<file path="src/rtl/shared_mem_arbiter.sv">
// shared_mem_arbiter
// Round-robin arbiter and sequencer that gives four cores access to one
// single-ported shared data memory. Each transaction goes IDLE -> ACCESS ->
// DONE. A core can ask to keep ownership for a limited number of back-to-back
// transactions, for example to do a read-modify-write.
//
// Ports
//   clk, rst          rising-edge clock, asynchronous active-high reset
//   req_read/write    per-core request bits; write wins if both are set
//   req_lock          per-core lock hint, sampled at the end of a transaction
//   req_addr/wdata    packed per-core 8-bit address / write data (core i at [8i+7:8i])
//   resp_rdata        registered read data for the last completed read
//   resp_ready        one-cycle completion pulse to the owning core
//   grant             one-hot owner during ACCESS/DONE, 0 in IDLE
//   busy              high during ACCESS and DONE
//   mem_*             shared memory command/response interface
`timescale 1ns/1ps
module shared_mem_arbiter #(
    parameter int MAX_LOCK = 4
) (
    input  logic        clk,
    input  logic        rst,
    input  logic [3:0]  req_read,
    input  logic [3:0]  req_write,
    input  logic [3:0]  req_lock,
    input  logic [31:0] req_addr,
    input  logic [31:0] req_wdata,
    output logic [7:0]  resp_rdata,
    output logic [3:0]  resp_ready,
    output logic [3:0]  grant,
    output logic        busy,
    output logic [7:0]  mem_addr,
    output logic [7:0]  mem_write_data,
    output logic        mem_read_enable,
    output logic        mem_write_enable,
    input  logic [7:0]  mem_read_data,
    input  logic        mem_ready
);

    localparam logic [3:0] MAX_LOCK_C = 4'(MAX_LOCK);

    typedef enum logic [1:0] {
        ST_IDLE   = 2'd0,
        ST_ACCESS = 2'd1,
        ST_DONE   = 2'd2
    } state_t;

    state_t      state_q, state_d;
    logic [1:0]  winner_q, winner_d;
    logic        is_write_q, is_write_d;
    logic [7:0]  addr_q, addr_d;
    logic [7:0]  wdata_q, wdata_d;
    logic [1:0]  rr_ptr_q, rr_ptr_d;
    logic [3:0]  lock_cnt_q, lock_cnt_d;
    logic        lock_flag_q, lock_flag_d;
    logic [7:0]  resp_rdata_q, resp_rdata_d;

    logic [3:0]  requesting;
    logic [7:0]  req_dbl;
    logic [3:0]  req_rot;
    logic [1:0]  rr_offset;
    logic [1:0]  rr_winner;
    logic        lock_hit;
    logic [1:0]  sel_winner;

    assign requesting = req_read | req_write;

    // Rotate the request vector so that bit 0 is the core at rr_ptr; the
    // first set bit of the rotated vector is then the round-robin winner.
    assign req_dbl = {requesting, requesting} >> rr_ptr_q;
    assign req_rot = req_dbl[3:0];

    always_comb begin
        rr_offset = 2'd0;
        if (req_rot[0])      rr_offset = 2'd0;
        else if (req_rot[1]) rr_offset = 2'd1;
        else if (req_rot[2]) rr_offset = 2'd2;
        else if (req_rot[3]) rr_offset = 2'd3;
    end

    assign rr_winner = rr_ptr_q + rr_offset;

    // The lock only re-grants the previous owner while it still requests and
    // has not used up its budget of extra grants.
    assign lock_hit   = lock_flag_q && requesting[winner_q] && (lock_cnt_q < MAX_LOCK_C);
    assign sel_winner = lock_hit ? winner_q : rr_winner;

    // State register.
    always_ff @(posedge clk or posedge rst) begin
        if (rst) begin
            state_q <= ST_IDLE;
        end else begin
            state_q <= state_d;
        end
    end

    // Transaction and arbitration state registers.
    always_ff @(posedge clk or posedge rst) begin
        if (rst) begin
            winner_q     <= 2'd0;
            is_write_q   <= 1'b0;
            addr_q       <= 8'd0;
            wdata_q      <= 8'd0;
            rr_ptr_q     <= 2'd0;
            lock_cnt_q   <= 4'd0;
            lock_flag_q  <= 1'b0;
            resp_rdata_q <= 8'd0;
        end else begin
            winner_q     <= winner_d;
            is_write_q   <= is_write_d;
            addr_q       <= addr_d;
            wdata_q      <= wdata_d;
            rr_ptr_q     <= rr_ptr_d;
            lock_cnt_q   <= lock_cnt_d;
            lock_flag_q  <= lock_flag_d;
            resp_rdata_q <= resp_rdata_d;
        end
    end

    // Next-state logic.
    always_comb begin
        state_d = state_q;
        case (state_q)
            ST_IDLE:   if (|requesting) state_d = ST_ACCESS;
            ST_ACCESS: if (mem_ready)   state_d = ST_DONE;
            ST_DONE:   state_d = ST_IDLE;
            default:   state_d = ST_IDLE;
        endcase
    end

    // Datapath: request latching in IDLE, read capture in ACCESS, lock
    // sampling in DONE.
    always_comb begin
        winner_d     = winner_q;
        is_write_d   = is_write_q;
        addr_d       = addr_q;
        wdata_d      = wdata_q;
        rr_ptr_d     = rr_ptr_q;
        lock_cnt_d   = lock_cnt_q;
        lock_flag_d  = lock_flag_q;
        resp_rdata_d = resp_rdata_q;
        case (state_q)
            ST_IDLE: begin
                if (|requesting) begin
                    winner_d   = sel_winner;
                    is_write_d = req_write[sel_winner];
                    addr_d     = req_addr[{sel_winner, 3'b000} +: 8];
                    wdata_d    = req_wdata[{sel_winner, 3'b000} +: 8];
                    if (lock_hit) begin
                        lock_cnt_d = lock_cnt_q + 4'd1;
                    end else begin
                        rr_ptr_d   = rr_winner + 2'd1;
                        lock_cnt_d = 4'd0;
                    end
                end
            end
            ST_ACCESS: begin
                if (mem_ready && !is_write_q) resp_rdata_d = mem_read_data;
            end
            ST_DONE: begin
                lock_flag_d = req_lock[winner_q];
            end
            default: ;
        endcase
    end

    // Outputs decoded from the current state only.
    always_comb begin
        grant            = 4'd0;
        busy             = 1'b0;
        resp_ready       = 4'd0;
        mem_addr         = 8'd0;
        mem_write_data   = 8'd0;
        mem_read_enable  = 1'b0;
        mem_write_enable = 1'b0;
        case (state_q)
            ST_ACCESS: begin
                grant            = 4'b0001 << winner_q;
                busy             = 1'b1;
                mem_addr         = addr_q;
                mem_write_data   = wdata_q;
                mem_read_enable  = !is_write_q;
                mem_write_enable = is_write_q;
            end
            ST_DONE: begin
                grant          = 4'b0001 << winner_q;
                busy           = 1'b1;
                mem_addr       = addr_q;
                mem_write_data = wdata_q;
                resp_ready     = 4'b0001 << winner_q;
            end
            default: ;
        endcase
    end

    assign resp_rdata = resp_rdata_q;

endmodule

</file>
<file path="config.mk">
export PLATFORM = ihp-sg13g2
export DESIGN_NAME = shared_mem_arbiter
export DESIGN_NICKNAME = d
export VERILOG_FILES = /design/src/rtl/shared_mem_arbiter.sv
export SDC_FILE = /design/constraint.sdc
export NUM_CORES = 1
export LEC_CHECK = 0
export ABC_CLOCK_PERIOD_IN_PS = 4500
export BUFFER_PORTS_ARGS = -buffer_cell sg13g2_buf_4
export CAP_MARGIN = 30
export CORE_ASPECT_RATIO = 1.1
export CORE_MARGIN = 20
export CORE_UTILIZATION = 45
export CTS_CLUSTER_DIAMETER = 80
export DETAILED_ROUTE_END_ITERATION = 8
export PLACE_DENSITY = 0.77
export SYNTH_ARGS = -nofsm -noshare
export SYNTH_HDL_FRONTEND = slang
export SYNTH_SLANG_ARGS = --single-unit
</file>
<file path="constraint.sdc">
create_clock -name clk -period 4.5 [get_ports clk]
set_input_delay 1.35 -clock clk [delete_from_list [all_inputs] [get_ports clk]]
set_output_delay 1.35 -clock clk [all_outputs]
set_load 0.03 [all_outputs]
</file>
<file path="ihp-sg13g2_excerpts/config.mk">
# Some lines of ihp-sg13g2/config.mk
# The design's config.mk overrides what is set with ?=.
export DONT_USE_CELLS += \
sg13g2_lgcp_1 \
sg13g2_sighold \
sg13g2_slgcp_1 \
sg13g2_dfrbp_2
export CORE_MARGIN ?= 17.5
export PLACE_DENSITY ?= 0.65
export MIN_ROUTING_LAYER    ?= Metal2
export MAX_ROUTING_LAYER    ?= Metal5
</file>
<file path="ihp-sg13g2_excerpts/tech.lef">
# Some lines of ihp-sg13g2/lef/sg13g2_tech.lef
LAYER Metal1
  TYPE ROUTING ;
  DIRECTION HORIZONTAL ;
  PITCH 0.42 ;
  WIDTH 0.16 ;
END Metal1
LAYER Metal2
  TYPE ROUTING ;
  DIRECTION VERTICAL ;
  PITCH 0.48 ;
  WIDTH 0.20 ;
END Metal2
LAYER Metal3
  TYPE ROUTING ;
  DIRECTION HORIZONTAL ;
  PITCH 0.42 ;
  WIDTH 0.20 ;
END Metal3
LAYER Metal4
  TYPE ROUTING ;
  DIRECTION VERTICAL ;
  PITCH 0.48 ;
  WIDTH 0.20 ;
END Metal4
LAYER Metal5
  TYPE ROUTING ;
  DIRECTION HORIZONTAL ;
  PITCH 0.42 ;
  WIDTH 0.20 ;
END Metal5
# Some lines of ihp-sg13g2/lef/sg13g2_stdcell.lef
SITE CoreSite
  CLASS CORE ;
  SIZE 0.48 BY 3.78 ;
END CoreSite
</file>
<file path="ihp-sg13g2_excerpts/setRC.tcl">
# Some lines of ihp-sg13g2/setRC.tcl
# kohm/um and pF/um, for estimates until the routed wires are extracted.
set_layer_rc -layer Metal2 -resistance 2.53519E-03 -capacitance 1.69121E-04
set_layer_rc -layer Metal3 -resistance 1.54329E-03 -capacitance 1.82832E-04
set_layer_rc -layer Metal4 -resistance 6.31424E-04 -capacitance 1.66454E-04
set_layer_rc -layer Metal5 -resistance 6.84051E-04 -capacitance 8.57431E-05
set_wire_rc -signal -resistance 2.07259E-03 -capacitance 1.73072E-04
set_wire_rc -clock -resistance 2.48603E-03 -capacitance 1.44812E-04
</file>
<file path="ihp-sg13g2_excerpts/cells.lib">
/* Parts of the Liberty data used for synthesis and timing (excerpt, values as in the source).
   Cells: for some kinds of gate, the type with the most total area after synthesis of the first
   run. It also covers part of the worst setup path after synthesis of the first run. Delay tables
   are given for some arcs of that path, cut to the rows and columns near its slews and loads. Where
   several tables fit an arc's edges, the slowest sets its delay; tables that set no delay on this
   path are left out. Further tables are examples, with their first few index points only.
   Everything else is left out. */
/* ihp-sg13g2/lib/sg13g2_stdcell_typ_1p20V_25C.lib */
library (sg13g2_stdcell_typ_1p20V_25C) {
  delay_model : table_lookup;
  capacitive_load_unit (1,pf);
  leakage_power_unit : "1pW";
  time_unit : "1ns";
  voltage_unit : "1V";
  input_threshold_pct_fall : 50;
  input_threshold_pct_rise : 50;
  nom_temperature : 25;
  nom_voltage : 1.2;
  output_threshold_pct_fall : 50;
  output_threshold_pct_rise : 50;
  slew_lower_threshold_pct_fall : 20;
  slew_lower_threshold_pct_rise : 20;
  slew_upper_threshold_pct_fall : 80;
  slew_upper_threshold_pct_rise : 80;
  operating_conditions (sg13g2_stdcell_typ_1p20V_25C) {
    process : 1;
    temperature : 25;
    voltage : 1.2;
  }
  power_lut_template (POWER_7x7ds1) {
    variable_1 : input_transition_time;
    variable_2 : total_output_net_capacitance;
  }
  lu_table_template (TIMING_DELAY_7x7ds1) {
    variable_1 : input_net_transition;
    variable_2 : total_output_net_capacitance;
  }
  power_lut_template (passive_POWER_7x1ds1) {
    variable_1 : input_transition_time;
  }
  cell (sg13g2_a21oi_1) {
    area : 9.072;
    cell_leakage_power : 114.477;
    pin (Y) {
      direction : "output";
      function : "!((A1*A2)+B1)";
      max_capacitance : 0.3;
      timing () {
        related_pin : "B1";
        timing_sense : negative_unate;
        timing_type : combinational;
        when : "(A1 * !A2)";
        cell_rise (TIMING_DELAY_7x7ds1) {
          index_1 ("0.0186, 0.0966");
          index_2 ("0.001, 0.0234");
          values ( \
            "0.0442518, 0.177882", \
            "0.0714742, 0.213119" \
          );
        }
      }
    }
    pin (A1) {
      direction : "input";
      capacitance : 0.00301392;
      rise_capacitance : 0.00298592;
      fall_capacitance : 0.00304192;
    }
    pin (A2) {
      direction : "input";
      capacitance : 0.00304949;
      rise_capacitance : 0.00309582;
      fall_capacitance : 0.00300316;
    }
    pin (B1) {
      direction : "input";
      capacitance : 0.00287829;
      rise_capacitance : 0.0029488;
      fall_capacitance : 0.00280779;
    }
  }
  cell (sg13g2_and2_1) {
    area : 9.072;
    cell_leakage_power : 137.61;
    pin (X) {
      direction : "output";
      function : "(A*B)";
      max_capacitance : 0.3;
    }
    pin (A) {
      direction : "input";
      capacitance : 0.00254256;
      rise_capacitance : 0.00254437;
      fall_capacitance : 0.00254074;
    }
    pin (B) {
      direction : "input";
      capacitance : 0.00253612;
      rise_capacitance : 0.0025895;
      fall_capacitance : 0.00248274;
    }
  }
  cell (sg13g2_buf_16) {
    area : 45.36;
    pin (X) {
      direction : "output";
      function : "A";
      max_capacitance : 4.8;
      timing () {
        related_pin : "A";
        timing_sense : positive_unate;
        timing_type : combinational;
        cell_fall (TIMING_DELAY_7x7ds1) {
          index_1 ("0.0186, 0.0966, 0.174");
          index_2 ("0.001, 0.3744");
          values ( \
            "0.0631229, 0.12956", \
            "0.100157, 0.167888", \
            "0.124746, 0.194519" \
          );
        }
      }
    }
    pin (A) {
      direction : "input";
      capacitance : 0.0170499;
      rise_capacitance : 0.0173358;
      fall_capacitance : 0.016764;
    }
  }
  cell (sg13g2_dfrbpq_1) {
    area : 48.9888;
    cell_leakage_power : 510.516;
    pin (Q) {
      direction : "output";
      function : "IQ";
      max_capacitance : 0.3;
    }
    pin (CLK) {
      direction : "input";
      capacitance : 0.00276968;
      rise_capacitance : 0.00296935;
      fall_capacitance : 0.00253673;
      internal_power () {
        rise_power (passive_POWER_7x1ds1) {
          index_1 ("0.0186, 0.0966");
          values ( \
            "0.0110468, 0.0106605" \
          );
        }
      }
    }
    pin (D) {
      direction : "input";
      capacitance : 0.00141962;
      rise_capacitance : 0.00140953;
      fall_capacitance : 0.00142972;
    }
    pin (RESET_B) {
      direction : "input";
      capacitance : 0.00508666;
      rise_capacitance : 0.00509659;
      fall_capacitance : 0.00507838;
    }
    ff (IQ,IQN) {
      clear : "RESET_B'";
      clocked_on : "CLK";
      next_state : "D";
    }
  }
  cell (sg13g2_mux4_1) {
    area : 38.1024;
    pin (X) {
      direction : "output";
      function : "(A0*(!S0*!S1))+(A1*(S0*!S1))+(A2*(!S0*S1))+(A3*(S0*S1))";
      max_capacitance : 0.3;
      timing () {
        related_pin : "A0";
        timing_sense : positive_unate;
        timing_type : combinational;
        cell_rise (TIMING_DELAY_7x7ds1) {
          index_1 ("0.0966, 0.174, 0.3294");
          index_2 ("0.001, 0.0234");
          values ( \
            "0.170446, 0.250263", \
            "0.198003, 0.278768", \
            "0.241796, 0.325088" \
          );
        }
      }
    }
    pin (A0) {
      direction : "input";
      capacitance : 0.0027824;
      rise_capacitance : 0.00282588;
      fall_capacitance : 0.00273892;
    }
    pin (A1) {
      direction : "input";
      capacitance : 0.00275974;
      rise_capacitance : 0.00280055;
      fall_capacitance : 0.00271894;
    }
    pin (A2) {
      direction : "input";
      capacitance : 0.00278105;
      rise_capacitance : 0.0028228;
      fall_capacitance : 0.0027393;
    }
    pin (A3) {
      direction : "input";
      capacitance : 0.00284281;
      rise_capacitance : 0.00288339;
      fall_capacitance : 0.00280222;
    }
    pin (S0) {
      direction : "input";
      capacitance : 0.00824878;
      rise_capacitance : 0.00983066;
      fall_capacitance : 0.0066669;
    }
    pin (S1) {
      direction : "input";
      capacitance : 0.00501805;
      rise_capacitance : 0.0050733;
      fall_capacitance : 0.0049628;
    }
  }
  cell (sg13g2_nand2b_2) {
    area : 14.5152;
    pin (Y) {
      direction : "output";
      function : "!(!A_N*B)";
      max_capacitance : 0.6;
      timing () {
        related_pin : "A_N";
        timing_sense : positive_unate;
        timing_type : combinational;
        cell_rise (TIMING_DELAY_7x7ds1) {
          index_1 ("0.0186, 0.0966");
          index_2 ("0.001, 0.0468, 0.078");
          values ( \
            "0.0679004, 0.13623, 0.179769", \
            "0.107314, 0.176272, 0.219833" \
          );
        }
      }
    }
    pin (A_N) {
      direction : "input";
      capacitance : 0.00219968;
      rise_capacitance : 0.00223209;
      fall_capacitance : 0.00216728;
    }
    pin (B) {
      direction : "input";
      capacitance : 0.00561566;
      rise_capacitance : 0.00570838;
      fall_capacitance : 0.00552294;
    }
  }
  cell (sg13g2_nor2_1) {
    area : 7.2576;
    pin (Y) {
      direction : "output";
      function : "!(A+B)";
      max_capacitance : 0.3;
      timing () {
        related_pin : "A";
        timing_sense : negative_unate;
        timing_type : combinational;
        cell_rise (TIMING_DELAY_7x7ds1) {
          index_1 ("0.0186, 0.0966");
          index_2 ("0.001, 0.0234");
          values ( \
            "0.0419479, 0.172917", \
            "0.0656106, 0.20404" \
          );
        }
      }
    }
    pin (A) {
      direction : "input";
      capacitance : 0.00304068;
      rise_capacitance : 0.00301218;
      fall_capacitance : 0.00306918;
    }
    pin (B) {
      direction : "input";
      capacitance : 0.00291906;
      rise_capacitance : 0.00299277;
      fall_capacitance : 0.00284534;
    }
  }
  cell (sg13g2_o21ai_1) {
    area : 9.072;
    cell_leakage_power : 126.64;
    pin (Y) {
      direction : "output";
      function : "!((A1+A2)*B1)";
      max_capacitance : 0.3;
      internal_power () {
        related_pin : "B1";
        rise_power (POWER_7x7ds1) {
          index_1 ("0.0186, 0.0966, 0.174");
          index_2 ("0.001, 0.0234");
          values ( \
            "0.00172614, 0.00224959", \
            "0.00156982, 0.00200902", \
            "0.00172095, 0.00186158" \
          );
        }
      }
    }
    pin (A1) {
      direction : "input";
      capacitance : 0.00337155;
      rise_capacitance : 0.00346418;
      fall_capacitance : 0.00327892;
    }
    pin (A2) {
      direction : "input";
      capacitance : 0.0033406;
      rise_capacitance : 0.00352754;
      fall_capacitance : 0.00315366;
    }
    pin (B1) {
      direction : "input";
      capacitance : 0.00320963;
      rise_capacitance : 0.00329962;
      fall_capacitance : 0.00311964;
    }
  }
  cell (sg13g2_or3_1) {
    area : 12.7008;
    pin (X) {
      direction : "output";
      function : "(A+B+C)";
      max_capacitance : 0.3;
      timing () {
        related_pin : "A";
        timing_sense : positive_unate;
        timing_type : combinational;
        cell_rise (TIMING_DELAY_7x7ds1) {
          index_1 ("0.0186, 0.0966");
          index_2 ("0.001, 0.0234");
          values ( \
            "0.0645564, 0.132197", \
            "0.105442, 0.173477" \
          );
        }
      }
    }
    pin (A) {
      direction : "input";
      capacitance : 0.00259423;
      rise_capacitance : 0.00260481;
      fall_capacitance : 0.00258366;
    }
    pin (B) {
      direction : "input";
      capacitance : 0.00252763;
      rise_capacitance : 0.00256438;
      fall_capacitance : 0.00249088;
    }
    pin (C) {
      direction : "input";
      capacitance : 0.00240308;
      rise_capacitance : 0.00249939;
      fall_capacitance : 0.00230678;
    }
  }
}
</file>
# Cells and area after synthesis of the first run, for the excerpt's cell types
synth_cell_usage:
  columns: ["cell_type", "count", "total_area_um2"]
  rows:
  - ["dfrbpq_1", 35, 1714.6]
  - ["o21ai_1", 46, 417.3]
  - ["and2_1", 36, 326.6]
  - ["a21oi_1", 35, 317.5]
  - ["or3_1", 16, 203.2]
  - ["nor2_1", 14, 101.6]
  - ["mux4_1", 2, 76.2]
  - ["buf_16", 1, 45.4]
  - ["nand2b_2", 1, 14.5]
  - ["other types (21)", 120, 1293.7]
  - ["all cells", 306, 4510.6]

# Worst setup path after synthesis of the first run, arc by arc
# OpenSTA, ideal clock, no wires.
synth_path_start:
  path_kind: "input port to flip-flop"
  port_arrival_ns: 1.3500
synth_path_arcs:
  columns: ["cell_type", "arc", "edges", "in_slew_ns", "output_load_pF", "cell_delay_ns"]
  rows:
  - ["nor2_1", "A to Y", "fall to rise", 0.0000, 0.0123, 0.1013]
  - ["mux4_1", "A0 to X", "rise to rise", 0.1164, 0.0052, 0.1926]
  - ["nand2b_2", "A_N to Y", "rise to rise", 0.0439, 0.0199, 0.1090]
  - ["mux2_1", "S to X", "rise to fall", 0.0582, 0.0077, 0.1753]
  - ["nand2b_1", "A_N to Y", "fall to fall", 0.0492, 0.0084, 0.1072]
  - ["buf_8", "A to X", "fall to fall", 0.0842, 0.0364, 0.1069]
  - ["buf_16", "A to X", "fall to fall", 0.0312, 0.0335, 0.0749]
  - ["a21oi_1", "B1 to Y", "fall to rise", 0.0227, 0.0026, 0.0553]
  - ["or3_1", "A to X", "rise to rise", 0.0519, 0.0014, 0.0832]
synth_capture:
  arrival_time_ns: 2.3557
  t_required_ns: 4.3844
  slack_ns: 2.0287

==> impl_metrics.py, run 1 <==
metrics = {
    "status": {
        "status": "completed",
    },
    "final_layout": {
        "fillerInstances": 524,
        "nets": 531,
        "area_growth_pct": 39.8,
        "final_cells": 447,
        "ff_latch_area_sq_um": 1710,
        "insertedDiodeCount": 0,
        "final_area_sq_um": 6310,
        "multiInputGateArea_sq_um": 2420,
        "drive_gt1_share_pct": 30.9,
    },
    "global_route": {
        "grt_pass1_wl_um": 18400,
        "grt_pass1_vias": 2743,
        "grt_use_total_pct": 8.52,
        "grt_max_degree": 9,
        "grt-ovfl-total": 0,
        "antenna_found_initial": 0,
    },
    "critical_path": {
        "required_ps": 4610,
        "r2r_end": "addr_q[1]$_DFFE_PP0P_",
        "reg2reg_slack_ps": 2640,
        "timing.setup.critical_path_class": "in2reg",
        "end_kind": "flop",
        "cp-start-kind": "primary input",
        "r2r-start": "winner_q[1]$_DFFE_PP0P_",
        "critPathMaxFanout": 8,
        "rr_worst_depth": 10,
        "cp.arrival_ps": 2880,
    },
    "clocking": {
        "root_buffer": "buf_4",
        "clk_latency_ps": 230,
        "cts_setup_buffers": 0,
        "numCtsBuffers": 9,
        "clock-sinks": 35,
        "clk_path_buf_depth": 2,
        "clk_pin_slew_ps": 40,
        "cts_resized": 0,
        "cts.htree.levels": 3,
        "cts_hold_buf": 0,
        "cts_tree": "done",
    },
    "timing": {
        "rsz0062_at_grt": "no",
        "skew_ps": 5.23,
        "timing.final.max_slew_violations": 0,
        "drv_fanout": 0,
        "setup_ws_ps": 1730,
        "maxSlewHeadroom_pct": 87.8,
        "min_period_over_period_pct": 61.5,
        "worstMarginPinSlew_ps": 306,
        "setup_tns_ps": 0,
        "fmax_mhz": 361,
        "hold_violations": 0,
        "finalSetupViolCount": 0,
        "finalCriticalPeriod_ps": 2770,
        "hold-worst-slack_ps": 313,
    },
    "synthesis": {
        "synthSimpleGateAreaFrac_pct": 28.0,
        "synth_area_leaders": "dfrbpq_1 38%, o21ai_1 9.3%, and2_1 7.2%, a21oi_1 7.0%, nand3_1 6.8%",
        "synth_area_per_cell_sq_um": 14.7,
        "synth_top_area_share_pct": 38.0,
        "yosys_warnings": 1,
        "synth-compound-area-share_pct": 19.6,
        "ys_seq_area_share_pct": 38.0,
        "syn_area_sq_um": 4510,
        "synthMuxAreaShare_pct": 5.71,
        "synth_comb_area_leader": "simple AND/OR/NAND/NOR gates",
        "syn_inst": 306,
        "synth_xor_area_share_pct": 0.322,
        "synth_nets": 393,
        "synth.distinct_cells": 30,
        "ys_ff_latch": 35,
        "synth_largest_area_cell": "dfrbpq_1",
    },
    "die": {
        "rows": 27,
        "fp.dieH_um": 145,
        "num_tap_cells": 0,
        "die_w_um": 135,
        "start_util_pct": 46.5,
        "pin_count": 122,
        "dieArea_sq_um": 19600,
        "coreArea_sq_um": 9700,
    },
    "placement": {
        "portBuffers": 121,
        "gp_congestion": 0.610,
        "dpl.cell_count": 433,
        "hpwl_um": 10100,
        "post-place-ws_ps": 1520,
        "place_area_sq_um": 6150,
    },
    "drt": {
        "num_vias": 2580,
        "drc_errors": 0,
        "routed_wl_um": 12000,
        "dr.pass1.iters": 4,
        "wl_per_cell_um": 26.9,
        "via_per_inst": 5.77,
        "drtAntennaViolNets": 0,
        "dr.first_iter.drc_count": 148,
    },
    "power": {
        "vdd_drop_max_v": 0.00247,
        "power_density_nw_per_um2": 295,
        "p_leak_nw": 259,
    },
    "run": {
        "maxCapViolCount": 0,
    },
    "min_path": {
        "hold_depth": 1,
        "hp-class": "reg2reg",
        "min_from": "lock_cnt_q[1]$_DFFE_PP0P_",
        "whs_endpoint": "lock_cnt_q[1]$_DFFE_PP0P_",
    },
}
-- placed cells by master (no fill, tap or decap), drive strengths merged, types with 5 or more instances in the layout --
cell    synthesis  final
nand3          34     34
buf            24    160
dfrbpq         35     35
and2           36     36
nand2b          7      7
o21ai          46     46
nand2          11     11
inv             7     12
a21o            5      5
a21oi          38     38
or3            16     16
nor2           17     17
mux2           10     10
-- how the worst max path moves through the flow --
stage                  from  slack [ps]                     end
5_1_grt        req_write[0]        1610   addr_q[1]$_DFFE_PP0P_
4_1_cts        req_write[0]        1760   addr_q[1]$_DFFE_PP0P_
3_5_place_dp   req_write[0]        1520   addr_q[1]$_DFFE_PP0P_
6_report       req_write[0]        1730  wdata_q[5]$_DFFE_PP0P_
3_3_place_gp   req_write[0]        1530   addr_q[3]$_DFFE_PP0P_
2_1_floorplan  req_write[0]        2030   addr_q[0]$_DFFE_PP0P_
-- per-layer routing --
| layer | share of wire, % | track usage [%] | routed length, um |
|---|---|---|---|
| Metal3 | 44 | 13.5 | 5320 |
| Metal5 | 0 | 0 | 0 |
| Metal4 | 1.6 | 0 | 189 |
| Metal2 | 54 | 21.4 | 6520 |
-- worst max-delay path, stage by stage --
cell and delay, ps:
buf_4 70, nor2_1 140, mux4_1 210, nor2b_1 90, a21oi_2 160, buf_1 170
buf_1 190, buf_1 220, o21ai_1 90, a21oi_1 80, or3_1 100
-- where the power goes --
part | switching [W] | total, W | internal (W)
Sequential | 0.0000613 | 0.000691 | 0.000629
Clock | 0.0000757 | 0.000152 | 0.0000765
Combinational | 0.000560 | 0.00101 | 0.000454
Total | 0.000698 | 0.00186 | 0.00116
-- Yosys cell counts, drive strengths merged --
master / count
dfrbpq: 35
nand4: 1
a21oi: 38
or2: 2
a221oi: 3
xor2: 1
or3: 16
nand3: 34
o21ai: 46
nor3: 4
and2: 36
buf: 24
nand2b: 7
nor4: 2
a21o: 5
nor2b: 4
mux2: 10
nor2: 17
or4: 1
mux4: 2
nand2: 11
inv: 7
-- state kept, by name, indices dropped and copies added (netlist names) --
| register | cells |
|---|---|
| rr_ptr_q | 2 |
| winner_q | 2 |
| state_q | 2 |
| lock_flag_q | 1 |
| resp_rdata | 8 |
| lock_cnt_q | 3 |
| wdata_q | 8 |
| addr_q | 8 |
| is_write_q | 1 |
-- final cells by class --
cell class / count / share of cell area (%)
flip-flops and latches: 35 / 27.2
inverters: 7 / 0.604
multi-input cells: 240 / 38.4
repair buffers: 151 / 31.3
clock buffers: 9 / 2.07
clock inverters: 5 / 0.432
-- cells by family after synthesis --
family                    count (synthesis)
and+or+nand+nor                         135
buffers and inverters                    31
muxes                                    12
xor gates and xnor gates                  1
AOI/OAI and AO/OA                        92
DFF                                      35
-- per-stage QoR --
step | utilization [%] | power (W)
final | 65.0 | 0.00186
after detailed placement | 63.4 | 0.00171
after global placement | 63.4 | 0.00170
after floorplan | - | 0.00145
after CTS | 65.0 | 0.00187
after global routing | 65.0 | 0.00198
No activity file was read; power rests on OpenSTA's default activity.
==> run 2: changes to the inputs <==
--- a/config.mk
+++ b/config.mk
@@ -5,7 +5,7 @@
 export SDC_FILE = /design/constraint.sdc
 export NUM_CORES = 1
 export LEC_CHECK = 0
-export ABC_CLOCK_PERIOD_IN_PS = 4500
+export ABC_CLOCK_PERIOD_IN_PS = 2600
 export BUFFER_PORTS_ARGS = -buffer_cell sg13g2_buf_4
 export CAP_MARGIN = 30
 export CORE_ASPECT_RATIO = 1.1
==> constraint.sdc (replaced) <==
create_clock -name clk -period 2.6 [get_ports clk]
set_input_delay 0.78 -clock clk [delete_from_list [all_inputs] [get_ports clk]]
set_output_delay 0.78 -clock clk [all_outputs]
set_load 0.03 [all_outputs]
==> run 2 against run 1 <==
- clock power up 73%
- power up 75%
- critical path depth down 5
- register-to-register slack worse by 1700 ps
- die area is the same
- routed wire length is 2.5% higher
- utilization up 0.24 points
- critical path type is now reg2out
==> impl_metrics.py, run 2 (synthesis results as in run 1) <==
metrics = {
    "critical_path": {
        "timing.setup.critical_path_class": "reg2out",
        "cp.arrival_ps": 1300,
        "end_kind": "primary output",
        "critPathMaxFanout": 7,
        "rr_worst_depth": 8,
        "cp-start-kind": "flop",
        "required_ps": 1820,
    },
    "drt": {
        "dr.first_iter.drc_count": 128,
        "highest_layer": "Metal4",
        "routed-wl-metal3_um": 5480,
        "wl_metal4_um": 336,
        "wl_metal2_um": 6520,
        "via_per_inst": 5.94,
        "drtAntennaViolNets": 0,
        "dr.pass1.iters": 4,
        "num_vias": 2673,
        "drc_errors": 0,
        "routed_wl_um": 12300,
        "wl_per_cell_um": 27.4,
    },
    "timing": {
        "min_period_over_period_pct": 79.9,
        "worstMarginPinSlew_ps": 311,
        "finalCriticalPeriod_ps": 2080,
        "hold_violations": 0,
        "skew_ps": 4.20,
        "fmax_mhz": 481,
        "maxSlewHeadroom_pct": 87.6,
        "drv_fanout": 0,
        "timing.final.max_slew_violations": 0,
        "finalSetupViolCount": 0,
        "rsz0062_at_grt": "no",
        "setup_tns_ps": 0,
    },
    "die": {
        "start_util_pct": 46.5,
        "rows": 27,
        "num_tap_cells": 0,
        "fp.dieH_um": 145,
        "dieArea_sq_um": 19600,
        "coreArea_sq_um": 9700,
        "pin_count": 122,
        "die_w_um": 135,
    },
    "clocking": {
        "clk_latency_ps": 230,
        "numCtsBuffers": 9,
        "clock-sinks": 35,
        "cts_hold_buf": 0,
        "cts.htree.levels": 3,
        "clk_path_buf_depth": 2,
        "cts_resized": 0,
        "cts_tree": "done",
        "cts_setup_buffers": 0,
        "root_buffer": "buf_4",
        "clk_pin_slew_ps": 40,
    },
    "power": {
        "p_leak_nw": 256,
        "power_frac_seq_pct": 36.9,
        "p_sw_share_pct": 37.8,
        "total_power_w": 0.00324,
        "p_clk_share_pct": 8.1,
        "intPower_w": 0.00202,
        "power_density_nw_per_um2": 513,
        "pwr-share-comb_pct": 55.0,
        "vdd_drop_max_v": 0.00434,
        "p_sw_w": 0.00123,
    },
    "placement": {
        "dpl.cell_count": 436,
        "place_area_sq_um": 6170,
        "hpwl_um": 10300,
        "gp_congestion": 0.597,
        "portBuffers": 121,
    },
    "global_route": {
        "grt_use_total_pct": 8.79,
        "grt_pass1_vias": 2832,
        "grt-ovfl-total": 0,
        "grt_pass1_wl_um": 18900,
        "grt_max_degree": 9,
        "antenna_found_initial": 0,
    },
    "final_layout": {
        "final_cell_mix": "130 x buf_4, 46 x o21ai_1, 36 x and2_1",
        "drive_gt1_share_pct": 30.9,
        "final_cells": 450,
        "area_growth_pct": 40.3,
        "insertedDiodeCount": 0,
        "nets": 534,
        "fillerInstances": 531,
        "final_common_cell": "buf_4",
        "final_area_sq_um": 6330,
    },
    "min_path": {
        "hold_depth": 1,
        "hp-class": "reg2reg",
    },
    "status": {
        "status": "completed",
    },
    "run": {
        "maxCapViolCount": 0,
    },
}
## run 2: cell count changes in the layout (fill, tap and decap cells not counted), sizes merged
| cell | previous run | this run |
|---|---|---|
| buf | 160 | 163 |
## run 2: layout make-up
type | count | area (sq um) | area share [%]
clock buffer | 9 | 131 | 2.06
sequential | 35 | 1710 | 27.1
timing repair buffer | 154 | 2000 | 31.6
multi-input combinational | 240 | 2420 | 38.2
inverter | 7 | 38.1 | 0.602
clock inverter | 5 | 27.2 | 0.430
## run 2: metal layers
| layer | vias up | GRT usage [%] |
|---|---|---|
| Metal5 | - | 0 |
| Metal4 | 0 | 0.559 |
| Metal3 | 73 | 13.6 |
| Metal2 | 1210 | 21.9 |
| Metal1 | 1390 | - |
## run 2: path summary, 6_finish.rpt
check	start	slack [ps]	end
max	state_q[0]$_DFFE_PP0P_	520	mem_addr[6]
min in group asynchronous	rst	880	is_write_q$_DFFE_PP0P_
max reg2reg	winner_q[0]$_DFFE_PP0P_	940	addr_q[6]$_DFFE_PP0P_
min reg2reg	lock_cnt_q[1]$_DFFE_PP0P_	310	lock_cnt_q[1]$_DFFE_PP0P_
min	lock_cnt_q[1]$_DFFE_PP0P_	310	lock_cnt_q[1]$_DFFE_PP0P_
max in group asynchronous	rst	1210	wdata_q[1]$_DFFE_PP0P_
## run 2: power groups by stage
| stage | logic [W] | clock network (W) | registers (W) |
|---|---|---|---|
| after floorplan | 0.00129 | 0 | 0.00121 |
| after global placement | 0.00175 | 0 | 0.00120 |
| after detailed placement | 0.00178 | 0 | 0.00120 |
| after CTS | 0.00179 | 0.000270 | 0.00120 |
| after global routing | 0.00194 | 0.000294 | 0.00121 |
| final | 0.00178 | 0.000263 | 0.00120 |
## run 2: worst max-delay path, cell delays in order, from the launching register on
cell and delay, ps:
dfrbpq_1 200, nand2b_1 180, and2_1 170, inv_1 90, buf_1 180, and2_1 140
buf_4 110
## run 2: stage by stage
stage | hold WS (ps) | util (%) | setup slack (ps)
floorplan | 271 | - | 699
global placement | 289 | 63.6 | 425
detailed placement | 297 | 63.6 | 379
CTS | 305 | 65.2 | 475
global route | 322 | 65.2 | 362
finish | 305 | 65.2 | 523
==> run 3: changes to the inputs <==
--- a/config.mk
+++ b/config.mk
@@ -5,7 +5,7 @@
 export SDC_FILE = /design/constraint.sdc
 export NUM_CORES = 1
 export LEC_CHECK = 0
-export ABC_CLOCK_PERIOD_IN_PS = 2600
+export ABC_CLOCK_PERIOD_IN_PS = 2200
 export BUFFER_PORTS_ARGS = -buffer_cell sg13g2_buf_4
 export CAP_MARGIN = 30
 export CORE_ASPECT_RATIO = 1.1
==> constraint.sdc (replaced) <==
create_clock -name clk -period 2.2 [get_ports clk]
set_input_delay 0.66 -clock clk [delete_from_list [all_inputs] [get_ports clk]]
set_output_delay 0.66 -clock clk [all_outputs]
set_load 0.03 [all_outputs]
==> run 3 against run 2 <==
- sequential power grew 18%
- routed wire length is 0.19% higher
- clock power is 21% higher
- clock-buffer cell count is the same
- critical path type unchanged
- highest routed layer is now Metal5
==> impl_metrics.py, run 3 (synthesis results as in run 1) <==
metrics = {
    "clocking": {
        "root_buffer": "buf_4",
        "cts_tree": "done",
        "cts_resized": 0,
        "clk_path_buf_depth": 2,
        "clk_latency_ps": 220,
        "cts.htree.levels": 3,
        "cts_hold_buf": 0,
        "clk_pin_slew_ps": 40,
        "numCtsBuffers": 9,
        "cts_setup_buffers": 0,
        "clock-sinks": 35,
    },
    "run": {
        "maxCapViolCount": 0,
    },
    "min_path": {
        "hold_depth": 2,
        "hp-class": "reg2reg",
    },
    "final_layout": {
        "multiInputGateArea_sq_um": 2420,
        "final_cell_mix": "131 x buf_4, 46 x o21ai_1, 36 x and2_1",
        "drive_gt1_share_pct": 31.9,
        "insertedDiodeCount": 0,
        "area_growth_pct": 41.3,
        "ff_latch_area_sq_um": 1710,
        "final_common_cell": "buf_4",
        "nets": 536,
        "fillerInstances": 512,
    },
    "critical_path": {
        "r2r_end": "addr_q[3]$_DFFE_PP0P_",
        "rr_worst_depth": 8,
        "r2r-start": "winner_q[0]$_DFFE_PP0P_",
        "critPathMaxFanout": 7,
        "end_kind": "primary output",
        "crit_start": "state_q[0]$_DFFE_PP0P_",
        "cp-start-kind": "flop",
        "reg2reg_slack_ps": 610,
        "cp-endpoint": "mem_write_data[1]",
        "cp.arrival_ps": 1300,
        "timing.setup.critical_path_class": "reg2out",
        "required_ps": 1540,
    },
    "drt": {
        "drc_errors": 0,
        "num_vias": 2634,
        "wl_metal2_um": 6500,
        "via_per_inst": 5.83,
        "wl_per_cell_um": 27.3,
        "wl_metal4_um": 373,
        "highest_layer": "Metal5",
        "drtAntennaViolNets": 0,
        "routed_wl_um": 12400,
        "dr.pass1.iters": 5,
        "dr.first_iter.drc_count": 206,
        "routed-wl-metal3_um": 5460,
    },
    "die": {
        "num_tap_cells": 0,
        "start_util_pct": 46.5,
        "rows": 27,
        "dieArea_sq_um": 19600,
        "fp.dieH_um": 145,
        "die_w_um": 135,
        "pin_count": 122,
        "coreArea_sq_um": 9700,
    },
    "global_route": {
        "grt-ovfl-total": 0,
        "grt_pass1_vias": 2804,
        "grt_use_total_pct": 8.76,
        "grt_pass1_wl_um": 18700,
        "grt_max_degree": 9,
        "antenna_found_initial": 0,
    },
    "placement": {
        "post-place-ws_ps": 119,
        "hpwl_um": 10200,
        "gp_congestion": 0.610,
        "portBuffers": 121,
    },
    "power": {
        "total_power_w": 0.00387,
        "p_sw_w": 0.00146,
        "power_density_nw_per_um2": 608,
        "p_leak_nw": 259,
        "power_frac_seq_pct": 36.4,
        "vdd_drop_max_v": 0.0100,
        "p_sw_share_pct": 37.6,
        "intPower_w": 0.00242,
        "p_clk_share_pct": 8.2,
        "pwr-share-comb_pct": 55.4,
    },
    "timing": {
        "setup_ws_ps": 236,
        "hold_violations": 0,
        "finalCriticalPeriod_ps": 1960,
        "finalSetupViolCount": 0,
        "fmax_mhz": 509,
        "timing.final.max_slew_violations": 0,
        "worstMarginPinSlew_ps": 304,
        "setup_tns_ps": 0,
        "skew_ps": 5.03,
        "min_period_over_period_pct": 89.3,
        "maxSlewHeadroom_pct": 87.9,
        "rsz0062_at_grt": "no",
        "drv_fanout": 0,
    },
    "status": {
        "status": "completed",
    },
}
[run 3: changes by cell type in the layout (fill, tap and decap cells not counted), sizes merged]
cell / change
buf: +2
[run 3: through the flow]
| step | util, % | cell area [sq um] | hold WS, ps | std cells |
|---|---|---|---|---|
| final | 65.7 | 6370 | 301 | 452 |
| after floorplan | - | 4510 | 271 | 306 |
| after CTS | 65.7 | 6370 | 303 | 452 |
| after global routing | 65.7 | 6370 | 329 | 452 |
| after detailed placement | 64.1 | 6210 | 289 | 438 |
| after global placement | 64.1 | 6210 | 287 | 438 |
[run 3: layout make-up]
cell class	count	area share [%]
clock buffers	9	2.05
clock inverters	5	0.427
inverters	7	0.598
multi-input cells	240	38.0
flip-flops and latches	35	26.9
repair buffers	156	32.0
[run 3: worst min path at each step]
stage | from | to | slack (ps)
6_report | lock_cnt_q[2]$_DFFE_PP0P_ | lock_cnt_q[2]$_DFFE_PP0P_ | 300
5_1_grt | lock_cnt_q[2]$_DFFE_PP0P_ | lock_cnt_q[2]$_DFFE_PP0P_ | 330
4_1_cts | lock_cnt_q[2]$_DFFE_PP0P_ | lock_cnt_q[2]$_DFFE_PP0P_ | 300
3_5_place_dp | lock_cnt_q[2]$_DFFE_PP0P_ | lock_cnt_q[2]$_DFFE_PP0P_ | 290
3_3_place_gp | lock_cnt_q[1]$_DFFE_PP0P_ | lock_cnt_q[1]$_DFFE_PP0P_ | 290
2_1_floorplan | lock_cnt_q[1]$_DFFE_PP0P_ | lock_cnt_q[1]$_DFFE_PP0P_ | 270
[run 3: power by group through the flow]
stage / Clock [W] / Combinational, W / Sequential, W
final: 0.000318 / 0.00214 / 0.00141
after global routing: 0.000355 / 0.00233 / 0.00143
after detailed placement: 0 / 0.00215 / 0.00142
after floorplan: 0 / 0.00153 / 0.00143
after CTS: 0.000325 / 0.00215 / 0.00141
after global placement: 0 / 0.00210 / 0.00142
[run 3: routing by layer]
layer   global-route usage, %  up-vias
Metal1                      -     1393
Metal2                   21.9     1163
Metal3                   13.9       76
Metal4                      0        2
Metal5                      0        -
[run 3: worst max-delay path: stages (launching register included)]
cell      delay [ps]
dfrbpq_1         190
nand2b_1         180
and2_1           170
inv_1             90
buf_1            190
and2_1           140
buf_4            110
